This design was run with a modified .lib file in place of the original IHP SG13G2 PDK's. Gate delays, capacitances and power were changed (see the excerpt below), so these are not the results of the original IHP SG13G2. The PDK's .lef, .gds and wire RC files are unchanged.

`config.mk`:
```
export PLATFORM = ihp-sg13g2
export DESIGN_NAME = set_duty_ramp
export DESIGN_NICKNAME = d
export VERILOG_FILES = /design/src/rtl/set_duty_pkg.sv /design/src/rtl/set_duty_tick.sv /design/src/rtl/set_duty_ramp.sv
export SDC_FILE = /design/constraint.sdc
export NUM_CORES = 1
export LEC_CHECK = 0
export ABC_AREA = 1
export BUFFER_PORTS_ARGS = -buffer_cell sg13g2_buf_2
export CAP_MARGIN = 20
export CELL_PAD_IN_SITES_DETAIL_PLACEMENT = 0
export CELL_PAD_IN_SITES_GLOBAL_PLACEMENT = 1
export CORE_ASPECT_RATIO = 1.1
export CORE_MARGIN = 20
export CORE_UTILIZATION = 45
export DETAILED_ROUTE_END_ITERATION = 10
export HOLD_SLACK_MARGIN = 0.06
export LIB_FILES = /design/modified/sg13g2_stdcell_typ_1p20V_25C.lib
export PLACE_DENSITY_LB_ADDON = 0.25
export SETUP_SLACK_MARGIN = 0.5
export SLEW_MARGIN = 20
export SYNTH_ARGS = -nofsm -noshare
export SYNTH_HDL_FRONTEND = slang
export SYNTH_SLANG_ARGS = --single-unit
```
`constraint.sdc`:
```
create_clock -name clk -period 3.74 [get_ports clk]
set_input_delay 0.374 -clock clk [delete_from_list [all_inputs] [get_ports clk]]
set_output_delay 0.374 -clock clk [all_outputs]
set_load 0.01 [all_outputs]
```
`src/rtl/set_duty_pkg.sv`:
```
// Shared widths and duty/gap types for the set_duty_ramp slew limiter.
package set_duty_pkg;

  localparam int unsigned DUTY_W_DEF = 20;
  localparam int unsigned GAP_W_DEF  = 12;

  typedef logic [DUTY_W_DEF-1:0] duty_t;
  typedef logic [GAP_W_DEF-1:0]  gap_t;

endpackage

```
`src/rtl/set_duty_tick.sv`:
```
// Step prescaler: one-cycle tick every STEP_DIV clocks, first tick STEP_DIV edges after reset.
module set_duty_tick #(
  parameter int unsigned STEP_DIV = 1
) (
  input  logic clk,
  input  logic rst_n,
  output logic tick
);

  localparam logic [15:0] LAST = 16'(STEP_DIV - 1);

  logic [15:0] cnt;

  assign tick = (cnt == LAST);

  always_ff @(posedge clk or negedge rst_n) begin
    if (!rst_n) begin
      cnt <= '0;
    end else if (tick) begin
      cnt <= '0;
    end else begin
      cnt <= cnt + 16'd1;
    end
  end

endmodule

```
`src/rtl/set_duty_ramp.sv`:
```
// Slew-rate limiter for a PWM duty command: duty_out steps toward duty_need by at most duty_gap per tick.
// Optional `SET_DUTY_DONE_EN adds the registered duty_done output.
module set_duty_ramp
  import set_duty_pkg::*;
#(
  parameter int unsigned        DUTY_W   = DUTY_W_DEF,
  parameter int unsigned        GAP_W    = GAP_W_DEF,
  parameter int unsigned        STEP_DIV = 1,
  parameter logic [DUTY_W-1:0]  RST_DUTY = '0
) (
  input  logic              clk,
  input  logic              rst_n,
  input  logic [DUTY_W-1:0] duty_need,
  input  logic [GAP_W-1:0]  duty_gap,
  output logic [DUTY_W-1:0] duty_out
`ifdef SET_DUTY_DONE_EN
  ,
  output logic              duty_done
`endif
);

  logic              tick;
  logic              up;
  logic [DUTY_W:0]   need_x;
  logic [DUTY_W:0]   out_x;
  logic [DUTY_W:0]   gap_x;
  logic [DUTY_W:0]   diff;
  logic [DUTY_W:0]   step;
  logic [DUTY_W-1:0] duty_next;

  set_duty_tick #(
    .STEP_DIV (STEP_DIV)
  ) u_tick (
    .clk   (clk),
    .rst_n (rst_n),
    .tick  (tick)
  );

  // Step is clamped to the remaining distance, so neither overshoot nor wrap can occur.
  always_comb begin
    need_x    = {1'b0, duty_need};
    out_x     = {1'b0, duty_out};
    gap_x     = (DUTY_W + 1)'(duty_gap);
    up        = (duty_need > duty_out);
    diff      = up ? (need_x - out_x) : (out_x - need_x);
    step      = (gap_x < diff) ? gap_x : diff;
    duty_next = up ? (duty_out + DUTY_W'(step)) : (duty_out - DUTY_W'(step));
  end

  always_ff @(posedge clk or negedge rst_n) begin
    if (!rst_n) begin
      duty_out <= RST_DUTY;
    end else if (tick) begin
      duty_out <= duty_next;
    end
  end

`ifdef SET_DUTY_DONE_EN
  always_ff @(posedge clk or negedge rst_n) begin
    if (!rst_n) begin
      duty_done <= 1'b0;
    end else begin
      duty_done <= (duty_out == duty_need);
    end
  end
`endif

endmodule

```
`ihp-sg13g2_excerpts/config.mk`:
```
# Some lines of ihp-sg13g2/config.mk
# A value set with ?= is a default, which the design's own settings replace.
export DONT_USE_CELLS += \
sg13g2_lgcp_1 \
sg13g2_sighold \
sg13g2_slgcp_1 \
sg13g2_dfrbp_2
export IO_PLACER_V ?= Metal2
export IO_PLACER_H ?= Metal3
export MIN_ROUTING_LAYER    ?= Metal2
export MAX_ROUTING_LAYER    ?= Metal5
```
`ihp-sg13g2_excerpts/tech.lef`:
```
# Some lines of ihp-sg13g2/lef/sg13g2_tech.lef
LAYER Metal2
  TYPE ROUTING ;
  DIRECTION VERTICAL ;
  PITCH 0.48 ;
  WIDTH 0.20 ;
END Metal2
LAYER Metal3
  TYPE ROUTING ;
  DIRECTION HORIZONTAL ;
  PITCH 0.42 ;
  WIDTH 0.20 ;
END Metal3
LAYER Metal4
  TYPE ROUTING ;
  DIRECTION VERTICAL ;
  PITCH 0.48 ;
  WIDTH 0.20 ;
END Metal4
LAYER Metal5
  TYPE ROUTING ;
  DIRECTION HORIZONTAL ;
  PITCH 0.42 ;
  WIDTH 0.20 ;
END Metal5
# Some lines of ihp-sg13g2/lef/sg13g2_stdcell.lef
SITE CoreSite
  CLASS CORE ;
  SIZE 0.48 BY 3.78 ;
END CoreSite
```
`ihp-sg13g2_excerpts/setRC.tcl`:
```
# Some lines of ihp-sg13g2/setRC.tcl
# kohm/um and pF/um, for estimates until the routed wires are extracted.
set_layer_rc -layer Metal2 -resistance 2.53519E-03 -capacitance 1.69121E-04
set_layer_rc -layer Metal3 -resistance 1.54329E-03 -capacitance 1.82832E-04
set_layer_rc -layer Metal4 -resistance 6.31424E-04 -capacitance 1.66454E-04
set_layer_rc -layer Metal5 -resistance 6.84051E-04 -capacitance 8.57431E-05
set_wire_rc -signal -resistance 2.07259E-03 -capacitance 1.73072E-04
set_wire_rc -clock -resistance 2.48603E-03 -capacitance 1.44812E-04
```
`ihp-sg13g2_excerpts/modified/cells.lib`:
```
/* modified .lib: these are not the original PDK's values */
/* An excerpt, not the whole library; the values are the modified ones that the flow read. It holds,
   for a selection of cell families, the type with the most instances after synthesis of the first
   run. Some cells of the worst setup path after synthesis of the first run are included. Delay
   tables are given for some arcs of that path, cut to the rows and columns near its slews and
   loads. Of an arc's conditions, only those that set its delay on the path are kept. Further tables
   are examples, with their first few index points only. Everything else is left out. */
/* /design/modified/sg13g2_stdcell_typ_1p20V_25C.lib (modified) */
library (sg13g2_stdcell_typ_1p20V_25C) {
  delay_model : table_lookup;
  capacitive_load_unit (1,pf);
  leakage_power_unit : "1pW";
  time_unit : "1ns";
  voltage_unit : "1V";
  input_threshold_pct_fall : 50;
  input_threshold_pct_rise : 50;
  nom_voltage : 1.2;
  output_threshold_pct_fall : 50;
  output_threshold_pct_rise : 50;
  slew_lower_threshold_pct_fall : 20;
  slew_lower_threshold_pct_rise : 20;
  slew_upper_threshold_pct_fall : 80;
  slew_upper_threshold_pct_rise : 80;
  power_lut_template (POWER_7x7ds1) {
    variable_1 : input_transition_time;
    variable_2 : total_output_net_capacitance;
  }
  lu_table_template (TIMING_DELAY_7x7ds1) {
    variable_1 : input_net_transition;
    variable_2 : total_output_net_capacitance;
  }
  power_lut_template (passive_POWER_7x1ds1) {
    variable_1 : input_transition_time;
  }
  cell (sg13g2_a21oi_1) {
    area : 9.072;
    cell_leakage_power : 89.2921;
    pin (Y) {
      direction : "output";
      function : "!((A1*A2)+B1)";
    }
    pin (A1) {
      direction : "input";
      capacitance : 0.00304406;
    }
    pin (A2) {
      direction : "input";
      capacitance : 0.00307998;
    }
    pin (B1) {
      direction : "input";
      capacitance : 0.00290707;
    }
  }
  cell (sg13g2_a21oi_2) {
    area : 14.5152;
    pin (Y) {
      direction : "output";
      function : "!((A1*A2)+B1)";
      timing () {
        related_pin : "A1";
        timing_sense : negative_unate;
        timing_type : combinational;
        cell_fall (TIMING_DELAY_7x7ds1) {
          index_1 ("0.0966, 0.174");
          index_2 ("0.001, 0.0468");
          values ( \
            "0.0375971, 0.103639", \
            "0.0475925, 0.125369" \
          );
        }
      }
    }
    pin (A1) {
      direction : "input";
      capacitance : 0.00587117;
    }
    pin (A2) {
      direction : "input";
      capacitance : 0.00614108;
    }
    pin (B1) {
      direction : "input";
      capacitance : 0.00569651;
    }
  }
  cell (sg13g2_and2_1) {
    area : 9.072;
    cell_leakage_power : 126.601;
    pin (X) {
      direction : "output";
      function : "(A*B)";
      timing () {
        related_pin : "A";
        timing_sense : positive_unate;
        timing_type : combinational;
        cell_rise (TIMING_DELAY_7x7ds1) {
          index_1 ("0.0186, 0.0966, 0.174");
          index_2 ("0.001, 0.0234");
          values ( \
            "0.0563529, 0.11482", \
            "0.0837141, 0.143008", \
            "0.101669, 0.161666" \
          );
        }
      }
    }
    pin (A) {
      direction : "input";
      capacitance : 0.0030765;
    }
    pin (B) {
      direction : "input";
      capacitance : 0.00306871;
    }
  }
  cell (sg13g2_buf_1) {
    area : 7.2576;
    cell_leakage_power : 97.079;
    pin (X) {
      direction : "output";
      function : "A";
    }
    pin (A) {
      direction : "input";
      capacitance : 0.00314611;
    }
  }
  cell (sg13g2_buf_4) {
    area : 14.5152;
    pin (X) {
      direction : "output";
      function : "A";
      timing () {
        related_pin : "A";
        timing_sense : positive_unate;
        timing_type : combinational;
        cell_rise (TIMING_DELAY_7x7ds1) {
          index_1 ("0.0186, 0.0966");
          index_2 ("0.001, 0.0936, 0.156");
          values ( \
            "0.0510211, 0.10546, 0.137156", \
            "0.0810446, 0.136335, 0.167866" \
          );
        }
      }
    }
    pin (A) {
      direction : "input";
      capacitance : 0.00514599;
    }
  }
  cell (sg13g2_dfrbpq_1) {
    area : 48.9888;
    cell_leakage_power : 638.145;
    pin (Q) {
      direction : "output";
      function : "IQ";
      timing () {
        related_pin : "CLK";
        timing_sense : non_unate;
        timing_type : rising_edge;
        cell_rise (TIMING_DELAY_7x7ds1) {
          index_1 ("0.0186, 0.0966");
          index_2 ("0.001, 0.0234");
          values ( \
            "0.10004, 0.141796", \
            "0.124085, 0.166209" \
          );
        }
      }
    }
    pin (CLK) {
      direction : "input";
      capacitance : 0.00368367;
      internal_power () {
        rise_power (passive_POWER_7x1ds1) {
          index_1 ("0.0186, 0.0966");
          values ( \
            "0.0166807, 0.0160974" \
          );
        }
      }
    }
    pin (D) {
      direction : "input";
      capacitance : 0.00188809;
    }
    pin (RESET_B) {
      direction : "input";
      capacitance : 0.00676526;
    }
    ff (IQ,IQN) {
      clear : "RESET_B'";
      clocked_on : "CLK";
      next_state : "D";
    }
  }
  cell (sg13g2_inv_1) {
    area : 5.4432;
    cell_leakage_power : 77.4939;
    pin (Y) {
      direction : "output";
      function : "!(A)";
      timing () {
        related_pin : "A";
        timing_sense : negative_unate;
        timing_type : combinational;
        cell_rise (TIMING_DELAY_7x7ds1) {
          index_1 ("0.0186, 0.0966, 0.174");
          index_2 ("0.001, 0.0234, 0.039");
          values ( \
            "0.0154235, 0.0636727, 0.0961028", \
            "0.0298751, 0.0955342, 0.129256", \
            "0.0370945, 0.120773, 0.158428" \
          );
        }
      }
    }
    pin (A) {
      direction : "input";
      capacitance : 0.00398576;
    }
  }
  cell (sg13g2_nand2_1) {
    area : 7.2576;
    cell_leakage_power : 80.4331;
    pin (Y) {
      direction : "output";
      function : "!(A*B)";
      timing () {
        related_pin : "B";
        timing_sense : negative_unate;
        timing_type : combinational;
        cell_fall (TIMING_DELAY_7x7ds1) {
          index_1 ("0.0186, 0.0966, 0.174");
          index_2 ("0.001, 0.0234");
          values ( \
            "0.0231402, 0.0845955", \
            "0.0393983, 0.10894", \
            "0.048821, 0.129597" \
          );
        }
      }
      internal_power () {
        related_pin : "B";
        rise_power (POWER_7x7ds1) {
          index_1 ("0.0186, 0.0966");
          index_2 ("0.001, 0.0234, 0.039");
          values ( \
            "0.0017647, 0.00189817, 0.00187584", \
            "0.00162669, 0.00177502, 0.00177972" \
          );
        }
      }
    }
    pin (A) {
      direction : "input";
      capacitance : 0.00398258;
    }
    pin (B) {
      direction : "input";
      capacitance : 0.00410981;
    }
  }
  cell (sg13g2_nor2_1) {
    area : 7.2576;
    cell_leakage_power : 60.5342;
    pin (Y) {
      direction : "output";
      function : "!(A+B)";
    }
    pin (A) {
      direction : "input";
      capacitance : 0.00273661;
    }
    pin (B) {
      direction : "input";
      capacitance : 0.00262715;
    }
  }
  cell (sg13g2_nor2_2) {
    area : 10.8864;
    pin (Y) {
      direction : "output";
      function : "!(A+B)";
      timing () {
        related_pin : "A";
        timing_sense : negative_unate;
        timing_type : combinational;
        cell_rise (TIMING_DELAY_7x7ds1) {
          index_1 ("0.0186, 0.0966");
          index_2 ("0.001, 0.0234");
          values ( \
            "0.0319096, 0.0860244", \
            "0.0508098, 0.110887" \
          );
        }
      }
    }
    pin (A) {
      direction : "input";
      capacitance : 0.00522299;
    }
    pin (B) {
      direction : "input";
      capacitance : 0.00504389;
    }
  }
  cell (sg13g2_o21ai_1) {
    area : 9.072;
    cell_leakage_power : 151.968;
    pin (Y) {
      direction : "output";
      function : "!((A1+A2)*B1)";
      timing () {
        related_pin : "A2";
        timing_sense : negative_unate;
        timing_type : combinational;
        cell_rise (TIMING_DELAY_7x7ds1) {
          index_1 ("0.0186, 0.0966, 0.174");
          index_2 ("0.001, 0.0234, 0.039");
          values ( \
            "0.039769, 0.147128, 0.22014", \
            "0.0597702, 0.171355, 0.244607", \
            "0.0738086, 0.195021, 0.268571" \
          );
        }
      }
    }
    pin (A1) {
      direction : "input";
      capacitance : 0.00343898;
    }
    pin (A2) {
      direction : "input";
      capacitance : 0.00340741;
    }
    pin (B1) {
      direction : "input";
      capacitance : 0.00327382;
    }
  }
  cell (sg13g2_or2_1) {
    area : 9.072;
    cell_leakage_power : 156.257;
    pin (X) {
      direction : "output";
      function : "(A+B)";
      timing () {
        related_pin : "A";
        timing_sense : positive_unate;
        timing_type : combinational;
        cell_rise (TIMING_DELAY_7x7ds1) {
          index_1 ("0.0186, 0.0966, 0.174");
          index_2 ("0.001, 0.0234");
          values ( \
            "0.043966, 0.095426", \
            "0.0729537, 0.124822", \
            "0.0916477, 0.144194" \
          );
        }
      }
    }
    pin (A) {
      direction : "input";
      capacitance : 0.00237;
    }
    pin (B) {
      direction : "input";
      capacitance : 0.00220524;
    }
  }
  cell (sg13g2_xnor2_1) {
    area : 14.5152;
    cell_leakage_power : 175.29;
    pin (Y) {
      direction : "output";
      function : "!(A^B)";
      internal_power () {
        related_pin : "B";
        rise_power (POWER_7x7ds1) {
          index_1 ("0.0186, 0.0966");
          index_2 ("0.001, 0.0234");
          values ( \
            "0.0100229, 0.00998122", \
            "0.00959801, 0.00979665" \
          );
        }
      }
    }
    pin (A) {
      direction : "input";
      capacitance : 0.00567801;
    }
    pin (B) {
      direction : "input";
      capacitance : 0.00513919;
    }
  }
  cell (sg13g2_xor2_1) {
    area : 14.5152;
    pin (X) {
      direction : "output";
      function : "(A^B)";
      timing () {
        related_pin : "B";
        timing_sense : positive_unate;
        timing_type : combinational;
        when : "!A";
        cell_rise (TIMING_DELAY_7x7ds1) {
          index_1 ("0.0186, 0.0966");
          index_2 ("0.001, 0.0234");
          values ( \
            "0.0486582, 0.132176", \
            "0.0690144, 0.153943" \
          );
        }
      }
    }
    pin (A) {
      direction : "input";
      capacitance : 0.00580272;
    }
    pin (B) {
      direction : "input";
      capacitance : 0.00518697;
    }
  }
}
```
Results with the modified .lib:
The excerpt's cells in the synthesized netlist of the first run:

Cells by type
* nand2_1: number 124, area of all instances 899.9 µm²
* inv_1: number 119, area of all instances 647.7 µm²
* nor2_1: number 111, area of all instances 805.6 µm²
* a21oi_1: number 88, area of all instances 798.3 µm²
* xnor2_1: number 57, area of all instances 827.4 µm²
* o21ai_1: number 54, area of all instances 489.9 µm²
* dfrbpq_1: number 36, area of all instances 1763.6 µm²
* nor2_2: number 18, area of all instances 196.0 µm²
* xor2_1: number 13, area of all instances 188.7 µm²
* a21oi_2: number 11, area of all instances 159.7 µm²
* buf_1: number 6, area of all instances 43.5 µm²
* and2_1: number 4, area of all instances 36.3 µm²
* buf_4: number 3, area of all instances 43.5 µm²
* or2_1: number 1, area of all instances 9.1 µm²
* other types (18): number 111, area of all instances 1140.9 µm²
* all cells: number 756, area of all instances 8050.1 µm²

Worst setup path after synthesis of the first run, arc by arc:

No wires, ideal clock.

* kind: in2reg
* input arrival: 0.3740 ns

Arc by arc
* xor2_1: timing arc B -> X, edges rise -> rise, slew at the input 0.0000 ns, fanout 4, output load 0.0149 pF, cell delay 0.0954 ns, output arrival 0.4694 ns
* nor2_2: timing arc B -> Y, edges rise -> fall, slew at the input 0.0987 ns, fanout 6, output load 0.0229 pF, cell delay 0.0702 ns, output arrival 0.5396 ns
* a21oi_2: timing arc A1 -> Y, edges fall -> rise, slew at the input 0.0489 ns, fanout 3, output load 0.0141 pF, cell delay 0.0543 ns, output arrival 0.5939 ns
* a21oi_2: timing arc A2 -> Y, edges rise -> fall, slew at the input 0.0512 ns, fanout 1, output load 0.0032 pF, cell delay 0.0338 ns, output arrival 0.6277 ns
* o21ai_1: timing arc A2 -> Y, edges fall -> rise, slew at the input 0.0197 ns, fanout 2, output load 0.0059 pF, cell delay 0.0635 ns, output arrival 0.6912 ns
* a21oi_1: timing arc A1 -> Y, edges rise -> fall, slew at the input 0.0643 ns, fanout 1, output load 0.0032 pF, cell delay 0.0393 ns, output arrival 0.7305 ns
* o21ai_1: timing arc A2 -> Y, edges fall -> rise, slew at the input 0.0279 ns, fanout 3, output load 0.0139 pF, cell delay 0.1042 ns, output arrival 0.8347 ns
* nand2_1: timing arc A -> Y, edges rise -> fall, slew at the input 0.1164 ns, fanout 2, output load 0.0115 pF, cell delay 0.0738 ns, output arrival 0.9085 ns
* nand2_2: timing arc A -> Y, edges fall -> rise, slew at the input 0.0598 ns, fanout 3, output load 0.0134 pF, cell delay 0.0341 ns, output arrival 0.9426 ns
* buf_4: timing arc A -> X, edges rise -> rise, slew at the input 0.0341 ns, fanout 10, output load 0.0387 pF, cell delay 0.0792 ns, output arrival 1.0219 ns
* buf_4: timing arc A -> X, edges rise -> rise, slew at the input 0.0399 ns, fanout 10, output load 0.0358 pF, cell delay 0.0798 ns, output arrival 1.1016 ns
* nand2_1: timing arc A -> Y, edges rise -> fall, slew at the input 0.0380 ns, fanout 1, output load 0.0032 pF, cell delay 0.0299 ns, output arrival 1.1316 ns
* [18 not listed]
* xor2_1: timing arc B -> X, edges rise -> rise, slew at the input 0.0481 ns, fanout 2, output load 0.0076 pF, cell delay 0.0812 ns, output arrival 2.1312 ns
* nor2_2: timing arc B -> Y, edges rise -> fall, slew at the input 0.0615 ns, fanout 3, output load 0.0107 pF, cell delay 0.0381 ns, output arrival 2.1694 ns
* nor2_2: timing arc A -> Y, edges fall -> rise, slew at the input 0.0258 ns, fanout 2, output load 0.0100 pF, cell delay 0.0556 ns, output arrival 2.2249 ns
* nand2_1: timing arc B -> Y, edges rise -> fall, slew at the input 0.0483 ns, fanout 1, output load 0.0059 pF, cell delay 0.0435 ns, output arrival 2.2685 ns
* a21oi_2: timing arc A1 -> Y, edges fall -> rise, slew at the input 0.0349 ns, fanout 3, output load 0.0121 pF, cell delay 0.0478 ns, output arrival 2.3163 ns
* a21o_2: timing arc A1 -> X, edges rise -> rise, slew at the input 0.0455 ns, fanout 2, output load 0.0132 pF, cell delay 0.0708 ns, output arrival 2.3871 ns
* nand2b_2: timing arc B -> Y, edges rise -> fall, slew at the input 0.0267 ns, fanout 1, output load 0.0032 pF, cell delay 0.0229 ns, output arrival 2.4100 ns
* o21ai_1: timing arc A2 -> Y, edges fall -> rise, slew at the input 0.0178 ns, fanout 2, output load 0.0110 pF, cell delay 0.0874 ns, output arrival 2.4973 ns
* a21oi_2: timing arc A1 -> Y, edges rise -> fall, slew at the input 0.0977 ns, fanout 2, output load 0.0100 pF, cell delay 0.0508 ns, output arrival 2.5481 ns
* nor2_2: timing arc B -> Y, edges fall -> rise, slew at the input 0.0360 ns, fanout 1, output load 0.0040 pF, cell delay 0.0367 ns, output arrival 2.5848 ns
* nand2_1: timing arc A -> Y, edges rise -> fall, slew at the input 0.0309 ns, fanout 1, output load 0.0059 pF, cell delay 0.0364 ns, output arrival 2.6211 ns
* a21oi_2: timing arc A1 -> Y, edges fall -> rise, slew at the input 0.0336 ns, fanout 1, output load 0.0019 pF, cell delay 0.0295 ns, output arrival 2.6507 ns

* arrival time: 2.6507 ns
* required time: 3.6655 ns
* slack: 1.0148 ns

Results with the modified .lib:
==> results.md, run 1 <==
- The flow ran to the end, and the final reports show no timing, DRC or antenna violations.
- After the last flow step, the layout net total stands at 913.
- The worst hold path belongs to the class flop to flop.
- The post-detailed-routing wire length is 18380 um.
- The number of placed instances, taps included, is 816.
- The worst-skew pair later-pin latency is 160 ps.
- The hold slack is 177.5 ps.
- The endpoint of the worst register-to-register path is duty_out[15].
- The number of design-rule violations left by the first detailed-router iteration is 293.
- Buffers inserted during clock tree synthesis total 9.
- The count of final hold-check violations is 0.
- The critical path is of the primary input to flop type.
- The final standard cell count with taps included and fillers excluded is 881.
- The buffer depth of the longest clock path is 2.
- The transition time of the tightest slew-check pin is 197.3 ps.
- The initial utilization of the core area, before any placement, comes to 46.51%.
- The repair_antennas step left the layout with diodes totalling 0.
- The number of clock sinks is 36.
- At the placement stage, the worst setup path has a slack of 341.3 ps.
- The number of max-slew violations in the final report came to 0.
- The Metal3 track demand over resource is 12.35%.
- The floorplan core area is 0.01731 mm2.
- Adding up every negative setup slack in the final design gives 0 ps.
- The via count of the first global-routing pass came to 4827.
- The initial antenna violation count is 0.
- The critical path startpoint is duty_need[4].
- The die is 180.3 um tall.
- The endpoint type of the worst setup path is a flop.
- The highest clock rate is 322.1 MHz.
- STA classifies the critical path startpoint as a primary input.
- The I/O pin total is 54.
- The startpoint of the worst hold path is u_tick.cnt[0].
- Summed over all nets, the half-perimeter wirelength after detailed placement is 15250 um.
- Entering global routing, the biggest net connects 9 pins.
- The analysis attributes to cell leakage a power of 726.7 nW.
- Metal2 is the most crowded layer.
- The remaining design rule violation count is 0.
- After synthesis, the netlist uses 32 different library cells.
- The residual overflow from global routing is 0.
- Setup repair after global routing could not meet its margin everywhere.
- The final clock skew is 2.862 ps.
- The routed wire length per instance is 20.86 um.
- For this design, the CTS-stage hold fixing added 0 buffers.
- Of all nets on the critical path, the largest fanout is 8.
- The post-route cell area is 0.009295 mm2.
- The reg-to-reg startpoint is duty_out[4].
- Buffers placed on the I/O ports in this run total 53.
- Routability-driven placement finished with a final weighted congestion of 0.5045.
- The floorplan step set the die width to 167.5 um.
- The master of the slowest instance on the critical path is sg13g2_o21ai_1.
- The cell type with the highest occurrence count on the critical path is sg13g2_o21ai_1.
- When the netlist entered floorplanning its net count stood at 790.
- The maximum vdd ir drop is 0.02082 V.
- The number of placement rows is 36.
- The routing usage on Metal2 is 19.96%.
- After detailed placement, the total cell area comes to 0.008528 mm2.
- The share of post-route cells with drive strength above 1 is 17.59%.
- The post-route worst setup slack is 635.1 ps.
- The final setup violation count is 0.
- The worst path uses 83.02% of the clock period.
- The post-route total power is 4.023 mW.
- The fraction of Metal4 tracks used by global routing is 0.05946%.
- The remaining antenna violation count after routing is 0.
- The top flip-flop cell by instance count after synthesis is sg13g2_dfrbpq_1.
- The power per unit of standard cell area is 432.8 mW/mm2.
- The tool flagged a number of max-cap violations equal to 0.
- The maximum level of the CTS H-tree is 3.
- Dividing the detail-routed via count by the number of cells gives 5.678.
- The number of synthesis warnings is 1.
- At the worst endpoint, the arrival time is 3190 ps.
- The post-synthesis sequential element count is 36.
- The slack of the worst reg-to-reg path is 670 ps.
- The count of mapped cells out of synthesis is 756.
- For this run, the slowest stage of the critical path takes 170 ps.
- The clock tree from TritonCTS is built.
- The max-fanout violation count is 0.
- The worst hold path endpoint is u_tick.cnt[0].
- The global-route usage over all layers is 7.875%.
- Of the synthesized area, sequential elements account for 21.91%.
- The final critical-path required period is 3105 ps.
- The area growth from synthesis to layout is 15.46%.
- The clock input transition at the sequential cells of the worst setup and hold paths is 30 ps.
- The filler cells instantiated in the layout total 1104.
- The cell count of the worst hold path is 1.
- The mapped netlist covers 0.008050 mm2.
- Before antenna repair, the detailed router went through 5 iterations.
- The average cell area after synthesis is 10.65 um2.
- Once layout is complete, the utilization of the core stands at 53.70%.
- Counting cells, the worst reg-to-reg path comes to 40.
- The first global-routing pass estimated 27990 um of wire.
- Tap insertion was completed with 0 tapcells.
- The cell chosen for the clock root is sg13g2_buf_4.
- The overall via count from detail_route is 5002.
- The required arrival time at the worst endpoint is 3830 ps.
- The area of the die is 0.03020 mm2.
- In this run the tightest slew margin relative to its limit is 92.13%.
power breakdown:
group / total (mW) / switching, mW / internal (mW)
clock network: 0.209 / 0.106 / 0.102
registers: 1.20 / 0.119 / 1.08
logic: 2.62 / 1.47 / 1.15
cells in the mapped netlist, types with 11 or more instances:
| cell | number | share of area, % |
|---|---|---|
| sg13g2_nor2b_1 | 15 | 1.7 |
| sg13g2_o21ai_1 | 54 | 6.1 |
| sg13g2_nor2_1 | 111 | 10 |
| sg13g2_nand3_1 | 23 | 2.6 |
| sg13g2_xnor2_1 | 57 | 10 |
| sg13g2_nand2b_1 | 17 | 1.9 |
| sg13g2_xor2_1 | 13 | 2.3 |
| sg13g2_inv_1 | 119 | 8.0 |
| sg13g2_nor2_2 | 18 | 2.4 |
| sg13g2_a21oi_1 | 88 | 9.9 |
| sg13g2_nand2_1 | 124 | 11 |
| sg13g2_dfrbpq_1 | 36 | 22 |
| sg13g2_a21oi_2 | 11 | 2.0 |
logic make-up (layout without fill, tap and decap cells):
| group | after synthesis | after routing | synth area share (%) |
|---|---|---|---|
| simple gates | 335 | 335 | 33.61 |
| compound gates | 173 | 173 | 21.00 |
| buf+inv | 142 | 267 | 10.86 |
| xor+xnor | 70 | 70 | 12.62 |
| flops | 36 | 36 | 21.91 |
layout make-up:
type	count	area [um2]	area share (%)
clock buffers	9	130.6	1.405
clock inverters	4	21.77	0.2342
multi-input cells	578	5527	59.46
inverters	130	736.6	7.925
flip-flops and latches	36	1764	18.97
repair buffers	124	1116	12.00
worst max-delay path: cells and delay by family:
kind	cells	cell delay (ps)
XOR/XNOR	4	320
buffers and inverters	7	460
AO/OA/AOI/OAI	18	1360
AND/OR/NAND/NOR	12	730
flip-flops by register name (all words and copies together) (netlist names):
| signal | flops |
|---|---|
| duty_out | 20 |
| u_tick.cnt | 16 |
metal layers:
| metal | part of all wire (%) | wire [um] |
|---|---|---|
| Metal2 | 53 | 9777 |
| Metal3 | 42 | 7732 |
| Metal4 | 4.6 | 853 |
| Metal5 | 0.060 | 11 |
worst max-delay path by stage:
stage	end	slack (ps)	cells after the start
6_report	duty_out[15]	640	41
5_1_grt	duty_out[19]	410	42
4_1_cts	duty_out[19]	510	44
3_5_place_dp	duty_out[19]	340	44
3_3_place_gp	duty_out[19]	470	46
2_1_floorplan	duty_out[19]	1010	42
layout by cell type, fill, tap and decap left out, types with 2 or more instances in the layout:
| cell type | count |
|---|---|
| sg13g2_nor2b_1 | 14 |
| sg13g2_a22oi_1 | 10 |
| sg13g2_nand2b_2 | 3 |
| sg13g2_a21oi_2 | 15 |
| sg13g2_xor2_1 | 13 |
| sg13g2_buf_4 | 11 |
| sg13g2_buf_2 | 54 |
| sg13g2_nor2_1 | 100 |
| sg13g2_buf_1 | 63 |
| sg13g2_nand3_1 | 23 |
| sg13g2_a21oi_1 | 84 |
| sg13g2_nand2_2 | 15 |
| sg13g2_a21o_1 | 6 |
| sg13g2_nor2_2 | 29 |
| sg13g2_nor4_2 | 2 |
| sg13g2_nor2b_2 | 6 |
| sg13g2_nand2b_1 | 16 |
| sg13g2_nor3_1 | 4 |
| sg13g2_buf_8 | 4 |
| sg13g2_o21ai_1 | 54 |
| sg13g2_a221oi_1 | 3 |
| sg13g2_xnor2_1 | 57 |
| sg13g2_and2_1 | 4 |
| sg13g2_nor4_1 | 2 |
| sg13g2_inv_2 | 13 |
| sg13g2_nand2_1 | 115 |
| sg13g2_inv_1 | 120 |
| sg13g2_dfrbpq_1 | 36 |
timing repair:
action / 4_1_cts / 5_1_grt
setup endpoints to repair: 0 / 9
setup buffers: 0 / 52
hold endpoints to repair: 0 / 0
gates resized for setup: 0 / 48
Note: power is estimated with default switching activity, not from simulation.
==> run 2, diff against run 1 <==
CORE_UTILIZATION = 41   (was 45)
clock period = 2.5 ns   (was 3.74 ns; I/O delays follow)
Results with the modified .lib:
==> run 2 against run 1 <==
The flow now finishes with violations (negative setup slack); non-clock buffer count rose by 270; final cell count is 31% higher; critical path depth is 5 higher; clock-buffer cell count did not move; total power rose by 87%; largest power group unchanged; highest routed layer unchanged.
==> results.md, run 2 (synthesized netlist as in run 1, its figures left out) <==
- The max-fanout violation count came to 0 (unchanged).
- The worst path uses 118.6% of the clock period.
- The area of the die is 0.03246 mm2 (was 0.03020 mm2).
- The remaining design rule violation count is 0 (unchanged).
- The required arrival time at the worst endpoint came to 2560 ps (was 3830 ps).
- The max-slew headroom at the worst pin is 91.05% (was 92.13%).
- The initial antenna violation count is 0 (unchanged).
- The cell type with the highest occurrence count on the critical path is sg13g2_o21ai_1 (unchanged).
- The count of inserted tapcells is 0 (unchanged).
- The count of maximum capacitance violations was 0 (unchanged).
- The final clock skew is 1.918 ps (was 2.862 ps).
- The buffer depth of the longest clock path came to 2 (unchanged).
- The total instance count after detailed placement was 1080 (was 816).
- The count of hold buffers inserted by post-cts repair is 0 (unchanged).
- The detailed-routing iteration count for the pre-antenna-repair pass is 5 (unchanged).
- The post-route total power is 7.508 mW (was 4.023 mW).
- The synthesis-to-finish area growth came to 43.54% (was 15.46%).
- The maximum vdd ir drop is 0.01652 V (was 0.02082 V).
- The post-route worst setup slack is -465.2 ps (was 635.1 ps).
- The via count of the first global-routing pass is 5878 (was 4827).
- The last weighted congestion value of the routability-driven placer is 0.5092 (was 0.5045).
- The final reports fail on negative setup slack.
- The routed wire length per instance is 18.88 um (was 20.86 um).
- The die extent in y is 187.0 um (was 180.3 um).
- The detail-routed via count per cell came to 5.237 (was 5.678).
- The remaining antenna violation count after routing is 0 (unchanged).
- The residual overflow from global routing was 0 (unchanged).
- The data arrival time of the critical path is 3020 ps (was 3190 ps).
- The global-route usage over all layers was 9.013% (was 7.875%).
- The post-detailed-routing wire length is 21730 um (was 18380 um).
- The worst-skew pair later-pin latency was 130 ps (was 160 ps).
- The count of final hold-check violations is 0 (unchanged).
- The number of buffers created by CTS is 9 (unchanged).
- The reported leakage power is 700.3 nW (was 726.7 nW).
- The maximum level of the CTS H-tree was 3 (unchanged).
- The total negative slack for setup checks is -4251 ps (was 0 ps).
- The final-stage net count came to 1183 (was 913).
- Setup repair after global routing missed its margin: yes (unchanged).
- Leading registers by flop count: duty_out x20, u_tick.cnt x16 (unchanged).
- The number of placement rows is 38 (was 36).
- The critical path class is primary input to flop (unchanged).
- The width of the die is 173.6 um (was 167.5 um).
- The highest clock rate is 337.3 MHz.
- The floorplan core area was 0.01917 mm2 (was 0.01731 mm2).
- The most common library cell in the layout ignoring fill and taps is sg13g2_buf_1 (was sg13g2_inv_1).
- The number of design-rule violations left by the first detailed-router iteration is 329 (was 293).
- The endpoint type of the worst setup path was a flop (unchanged).
- The cell chosen for the clock root is sg13g2_buf_8 (was sg13g2_buf_4).
- Result of the run: finished, violations left (was finished clean).
- The register containing the most flip-flops in the final layout was duty_out (unchanged).
- The clock input transition at the sequential cells of the worst setup and hold paths came to 20 ps (was 30 ps).
- The clock tree from TritonCTS is built (unchanged).
- The transition time of the tightest slew-check pin was 224.4 ps (was 197.3 ps).
- The final standard cell count with taps included and fillers excluded is 1151 (was 881).
- The worst stage delay on the critical path is 120 ps (was 170 ps).
- The HPWL after detailed placement came to 18040 um (was 15250 um).
- The wire length of the first global-routing pass is 34420 um (was 27990 um).
- The number of clock sinks is 36 (unchanged).
- The number of flip-flops under the largest register name is 20 (unchanged).
- The I/O pin total is 54 (unchanged).
- The final critical-path required period is 2965 ps.
- The power per unit of standard cell area is 649.7 mW/mm2 (was 432.8 mW/mm2).
- The sort of element at the start of the critical path is a primary input (unchanged).
- The number of max-slew violations in the final report is 0 (unchanged).
- The worst hold-check path type is flop to flop (unchanged).
- The master of the slowest instance on the critical path is sg13g2_xnor2_1 (was sg13g2_o21ai_1).
- The share of post-route cells with drive strength above 1 is 18.68% (was 17.59%).
- The overall via count from detail_route was 6028 (was 5002).
- The pin count of the biggest net entering global routing is 9 (unchanged).
- The total of buffers placed on input and output ports was 53 (unchanged).
- The final setup violation count came to 13 (was 0).
- The number of diodes added for antenna fixing is 0 (unchanged).
- Leading cell types in the layout, fill and taps excluded: 319 x sg13g2_buf_1, 115 x sg13g2_inv_1, 108 x sg13g2_nand2_1 (was 120 x sg13g2_inv_1, 115 x sg13g2_nand2_1, 100 x sg13g2_nor2_1).
- The maximum fanout count along the critical path is 6 (was 8).
- The starting density of the core is 42.00% (was 46.51%).
run 2: cell types whose count changed in the layout (fill, tap and decap cells not counted), moves of 7 or more:
cell             previous run  this run
sg13g2_dfrbpq_2             0         8
sg13g2_a21oi_2             15        24
sg13g2_nor2_2              29        42
sg13g2_dfrbpq_1            36        28
sg13g2_buf_8                4        16
sg13g2_nor2_1             100        87
sg13g2_nand2_2             15        22
sg13g2_buf_4               11         1
sg13g2_a21oi_1             84        75
sg13g2_buf_1               63       319
sg13g2_buf_2               54        66
sg13g2_nand2_1            115       108
run 2: repair_timing:
item,CTS,global route
pin swaps,30,51
endpoints found under the hold margin,0,0
gates resized for setup,41,37
endpoints found under the setup margin,19,20
setup buffers,34,24
run 2: power breakdown:
| group | internal, mW | switching, mW |
|---|---|---|
| logic | 2.49 | 2.76 |
| registers | 1.64 | 0.116 |
| clock network | 0.300 | 0.200 |
| total | 4.43 | 3.08 |
run 2: through the flow:
stage	area (um2)	utilization, %	hold WS (ps)	worst slack, ps
floorplan	8119	-	159.7	-95.32
global placement	10560	55.10	167.1	-373.5
detailed placement	10560	55.10	170.2	-493.3
CTS	11230	58.59	174.5	-315.0
global route	11560	60.29	180.3	-643.2
finish	11560	60.29	172.9	-465.2
run 2: area by class of cell:
type / instances / area (um2)
clock buffer: 9 / 212.3
clock inverter: 4 / 21.77
fill: 1159 / 7611
inverter: 130 / 749.3
multi-input combinational: 578 / 5655
sequential: 36 / 1778
timing repair buffer: 394 / 3139
run 2: path summary, 6_finish.rpt:
path	from	to	slack [ps]	cells after the start
min	u_tick.cnt[0]	u_tick.cnt[0]	170	1
max reg2reg	duty_out[10]	duty_out[19]	-440	46
min in group asynchronous	rst_n	duty_out[3]	310	1
min reg2reg	u_tick.cnt[0]	u_tick.cnt[0]	170	1
max in group asynchronous	rst_n	duty_out[19]	1750	3
max	duty_need[10]	duty_out[19]	-470	46
run 2: routing by layer:
layer	up-vias	global-route usage [%]	wire [um]
Metal1	3196	-	-
Metal2	2591	24.52	11710
Metal3	233	13.09	8732
Metal4	8	0.01446	1235
Metal5	-	0	52
run 2: critical path, delay by kind of cell:
| kind | cells | cell delay, ps |
|---|---|---|
| compound gates | 16 | 990 |
| xor+xnor | 2 | 200 |
| simple gates | 16 | 870 |
| buf+inv | 12 | 660 |
==> run 3, diff against run 2 <==
ABC_AREA = unset   (was 1)
CORE_UTILIZATION = 43   (was 41)
Results with the modified .lib:
==> run 3 against run 2 <==
The run still ends with negative setup slack unresolved; flip-flop and latch count is the same; maximum frequency is 0.24% higher; clock power rose by 5.8%; routed wire length is 44% higher.
==> results.md, run 3 <==
- Result of the run: finished, violations left (unchanged).
- Violated checks: negative setup slack (unchanged).
- The count of mapped cells out of synthesis is 942 (was 756).
- The library cell with the largest summed area after synthesis is sg13g2_dfrbpq_1 (unchanged).
- The count of maximum capacitance violations came to 0 (unchanged).
- The remaining design rule violation count is 0 (unchanged).
- The wire length of the first global-routing pass is 48020 um (was 34420 um).
- The post-detailed-routing wire length came to 31250 um (was 21730 um).
- The cell count of the worst hold path is 1 (unchanged).
- The reported leakage power is 917.1 nW (was 700.3 nW).
- The width of the die is 192.2 um (was 173.6 um).
- Ranking of synthesized cells by area: sg13g2_dfrbpq_1 16%, sg13g2_xnor2_1 8.6%, sg13g2_o21ai_1 7.5%, sg13g2_nor2_1 6.4%, sg13g2_nand2_1 5.9% (was sg13g2_dfrbpq_1 22%, sg13g2_nand2_1 11%, sg13g2_xnor2_1 10%, sg13g2_nor2_1 10%, sg13g2_a21oi_1 9.9%).
- The count of hold buffers inserted by post-cts repair is 0 (unchanged).
- The final-layout fill cell count is 1520 (was 1159).
- The cell area after placement was 0.01350 mm2 (was 0.01056 mm2).
- The total negative slack for setup checks is -6056 ps (was -4251 ps).
- The final standard cell count with taps included and fillers excluded is 1370 (was 1151).
- The leading cell type by number of instances after synthesis was sg13g2_nor2_1 (was sg13g2_nand2_1).
- The critical path class is primary input to flop (unchanged).
- The number of placement rows came to 43 (was 38).
- The maximum fanout count along the critical path was 5 (was 6).
- The number of flip-flops under the largest register name is 20 (unchanged).
- The floorplan core area was 0.02465 mm2 (was 0.01917 mm2).
- The synthesized area was 0.01096 mm2 (was 0.008050 mm2).
- The highest clock rate is 338.0 MHz (was 337.3 MHz).
- The routed wire length per instance was 22.81 um (was 18.88 um).
- The core occupancy in the finished layout is 58.98% (was 60.29%).
- Top cells by instance count after synthesis: 97 x sg13g2_nor2_1, 90 x sg13g2_o21ai_1, 89 x sg13g2_nand2_1 (was 124 x sg13g2_nand2_1, 119 x sg13g2_inv_1, 111 x sg13g2_nor2_1).
- Leading registers by flop count: duty_out x20, u_tick.cnt x16 (unchanged).
- The required arrival time at the worst endpoint came to 2560 ps (about the same).
- The count of final hold-check violations is 0 (unchanged).
- The final-stage net count is 1402 (was 1183).
- The detail-routed via count per cell was 5.909 (was 5.237).
- The slack of the worst reg-to-reg path was -440 ps (about the same).
- The clock tree from TritonCTS is built (unchanged).
- The final clock skew was 4.674 ps (was 1.918 ps).
- The power per unit of standard cell area is 627.7 mW/mm2 (was 649.7 mW/mm2).
- The sequential share of the synthesized area is 16.10% (was 21.91%).
- The post-route worst setup slack is -458.2 ps (was -465.2 ps).
- The top flip-flop cell by instance count after synthesis is sg13g2_dfrbpq_1 (unchanged).
- The number of design-rule violations left by the first detailed-router iteration came to 558 (was 329).
- The wire length on Metal2 was 16270 um (was 11710 um).
- The via count of the first global-routing pass is 7789 (was 5878).
- The register containing the most flip-flops in the final layout is duty_out (unchanged).
- The detailed-routed wire length on Metal4 came to 2152 um (was 1235 um).
- Leading cell types in the layout, fill and taps excluded: 354 x sg13g2_buf_1, 112 x sg13g2_buf_2, 90 x sg13g2_o21ai_1 (was 319 x sg13g2_buf_1, 115 x sg13g2_inv_1, 108 x sg13g2_nand2_1).
- The worst hold-check path type is flop to flop (unchanged).
- The number of synthesis warnings was 1 (unchanged).
- The total of buffers placed on input and output ports is 53 (unchanged).
- The number of clock sinks is 36 (unchanged).
- The residual overflow from global routing is 0 (unchanged).
- The starting density of the core is 44.44% (was 42.00%).
- The most common library cell in the layout ignoring fill and taps is sg13g2_buf_1 (unchanged).
- The I/O pin total came to 54 (unchanged).
- The top routing layer in use was Metal5 (unchanged).
- The data arrival time of the critical path is 3020 ps (about the same).
- The max-fanout violation count is 0 (unchanged).
- The total instance count after detailed placement is 1284 (was 1080).
- The detailed-routing iteration count for the pre-antenna-repair pass came to 5 (unchanged).
- The die extent in y came to 207.4 um (was 187.0 um).
- The max-slew headroom at the worst pin is 87.03% (was 91.05%).
- The depth of the most critical reg-to-reg path was 27 (was 46).
- The maximum vdd ir drop was 0.01803 V (was 0.01652 V).
- The overall via count from detail_route is 8096 (was 6028).
- The remaining antenna violation count after routing is 0 (unchanged).
- The HPWL after detailed placement is 25810 um (was 18040 um).
- The buffer depth of the longest clock path is 2 (unchanged).
- The last weighted congestion value of the routability-driven placer is 0.5057 (was 0.5092).
- The final critical-path required period is 2958 ps (was 2965 ps).
- The synthesis-to-finish area growth was 32.70% (was 43.54%).
- Setup repair after global routing missed its margin: yes (unchanged).
- The average cell area after synthesis is 11.63 um2 (was 10.65 um2).
- The endpoint type of the worst setup path is a flop (unchanged).
- The worst-skew pair later-pin latency came to 140 ps (was 130 ps).
- The post-synthesis sequential element count came to 36 (unchanged).
- The transition time of the tightest slew-check pin is 325.2 ps (was 224.4 ps).
- The number of diodes added for antenna fixing was 0 (unchanged).
- The Metal3 wire length is 12780 um (was 8732 um).
- The initial antenna violation count is 0 (unchanged).
- The clock input transition at the sequential cells of the worst setup and hold paths was 20 ps (about the same).
- The maximum level of the CTS H-tree is 3 (unchanged).
- The area fraction of the dominant cell type after synthesis is 16.10% (was 21.91%).
- The number of max-slew violations in the final report is 0 (unchanged).
- The synthesized netlist net count is 976 (was 790).
- The number of distinct standard cells referenced by the synthesized netlist was 36 (was 32).
- The number of buffers created by CTS was 9 (unchanged).
- The post-route cell area is 0.01454 mm2 (was 0.01156 mm2).
- The count of inserted tapcells came to 0 (unchanged).
- The sort of element at the start of the critical path is a primary input (unchanged).
- The share of post-route cells with drive strength above 1 is 12.99% (was 18.68%).
- The final clock period utilization by the worst path is 118.3% (was 118.6%).
- The pin count of the biggest net entering global routing is 9 (unchanged).
- The cell chosen for the clock root is sg13g2_buf_8 (unchanged).
- The final setup violation count came to 17 (was 13).
- The global-route usage over all layers was 10.39% (was 9.013%).
- The area of the die is 0.03987 mm2 (was 0.03246 mm2).
## run 3: changes by cell type after synthesis, moves of 22 or more
cell	previous run	this run
sg13g2_nand2b_1	17	39
sg13g2_buf_1	6	31
sg13g2_inv_1	119	48
sg13g2_nor3_1	4	37
sg13g2_o21ai_1	54	90
sg13g2_nand2_1	124	89
sg13g2_mux2_1	0	26
sg13g2_a221oi_1	3	34
## run 3: layout make-up
class	instances	area (um2)	area share [%]
multi-input cells	796	8468	58.24
repair buffers	477	3812	26.22
clock buffers	9	212.3	1.460
inverters	48	261.3	1.797
clock inverters	4	21.77	0.1497
flip-flops and latches	36	1765	12.14
## run 3: path summary, 6_finish.rpt
check	start	endpoint
max	duty_need[4]	duty_out[11]
min	u_tick.cnt[15]	u_tick.cnt[15]
max reg2reg	duty_out[4]	duty_out[11]
min reg2reg	u_tick.cnt[15]	u_tick.cnt[15]
max in group asynchronous	rst_n	u_tick.cnt[4]
min in group asynchronous	rst_n	duty_out[16]
## run 3: where the power goes
group / total (mW) / internal [mW] / switching [mW]
Sequential: 1.68 / 1.59 / 0.0919
Clock: 0.530 / 0.301 / 0.228
Combinational: 6.92 / 3.37 / 3.55
## run 3: per-layer routing
metal / global-route usage [%] / vias up
Metal1: - / 4189
Metal2: 26.43 / 3565
Metal3: 15.76 / 334
Metal4: 0.6901 / 8
Metal5: 0 / -
## run 3: kinds of logic (layout without fill, tap and decap cells)
kind of cell,Yosys count,after routing,synth area share [%]
simple gates,442,442,36.71
compound gates,232,232,21.87
buf+inv,110,538,8.247
xor+xnor,95,95,12.59
flops,36,36,16.10
mux,27,27,4.488
## run 3: metrics by stage
stage | setup WS (ps) | total power [mW] | hold slack, ps
4_1_cts | -332.3 | 8.824 | 180.2
3_5_place_dp | -583.1 | 7.995 | 175.7
6_report | -458.2 | 9.127 | 180.4
2_1_floorplan | -335.9 | 5.882 | 163.1
3_3_place_gp | -517.0 | 7.926 | 170.5
5_1_grt | -598.5 | 9.770 | 194.3
## run 3: timing repair
action,CTS,global route
gates resized for setup,28,37
setup buffers,41,32
endpoints found under the setup margin,19,20
pin swaps,23,43
endpoints found under the hold margin,0,0
## run 3: worst max-delay path, cell delays in order
cell and delay [ps]:
sg13g2_buf_16 40, sg13g2_xor2_1 70, sg13g2_or2_1 130, sg13g2_nor4_2 120, sg13g2_o21ai_1 100, sg13g2_a21o_1 80
sg13g2_a221oi_1 120, sg13g2_buf_1 80, sg13g2_mux2_2 150, sg13g2_mux2_1 120, sg13g2_nand4_1 110, sg13g2_nor4_2 160
sg13g2_nand3_1 80, sg13g2_buf_4 80, sg13g2_buf_1 50, sg13g2_buf_4 60, sg13g2_or2_1 100, sg13g2_a221oi_1 100
sg13g2_xor2_1 150, sg13g2_buf_2 90, sg13g2_nand3_1 60, sg13g2_a21oi_2 70, sg13g2_nor2_2 30, sg13g2_a221oi_1 150
sg13g2_o21ai_1 90, sg13g2_o21ai_1 120, sg13g2_mux2_1 150, sg13g2_or4_1 120
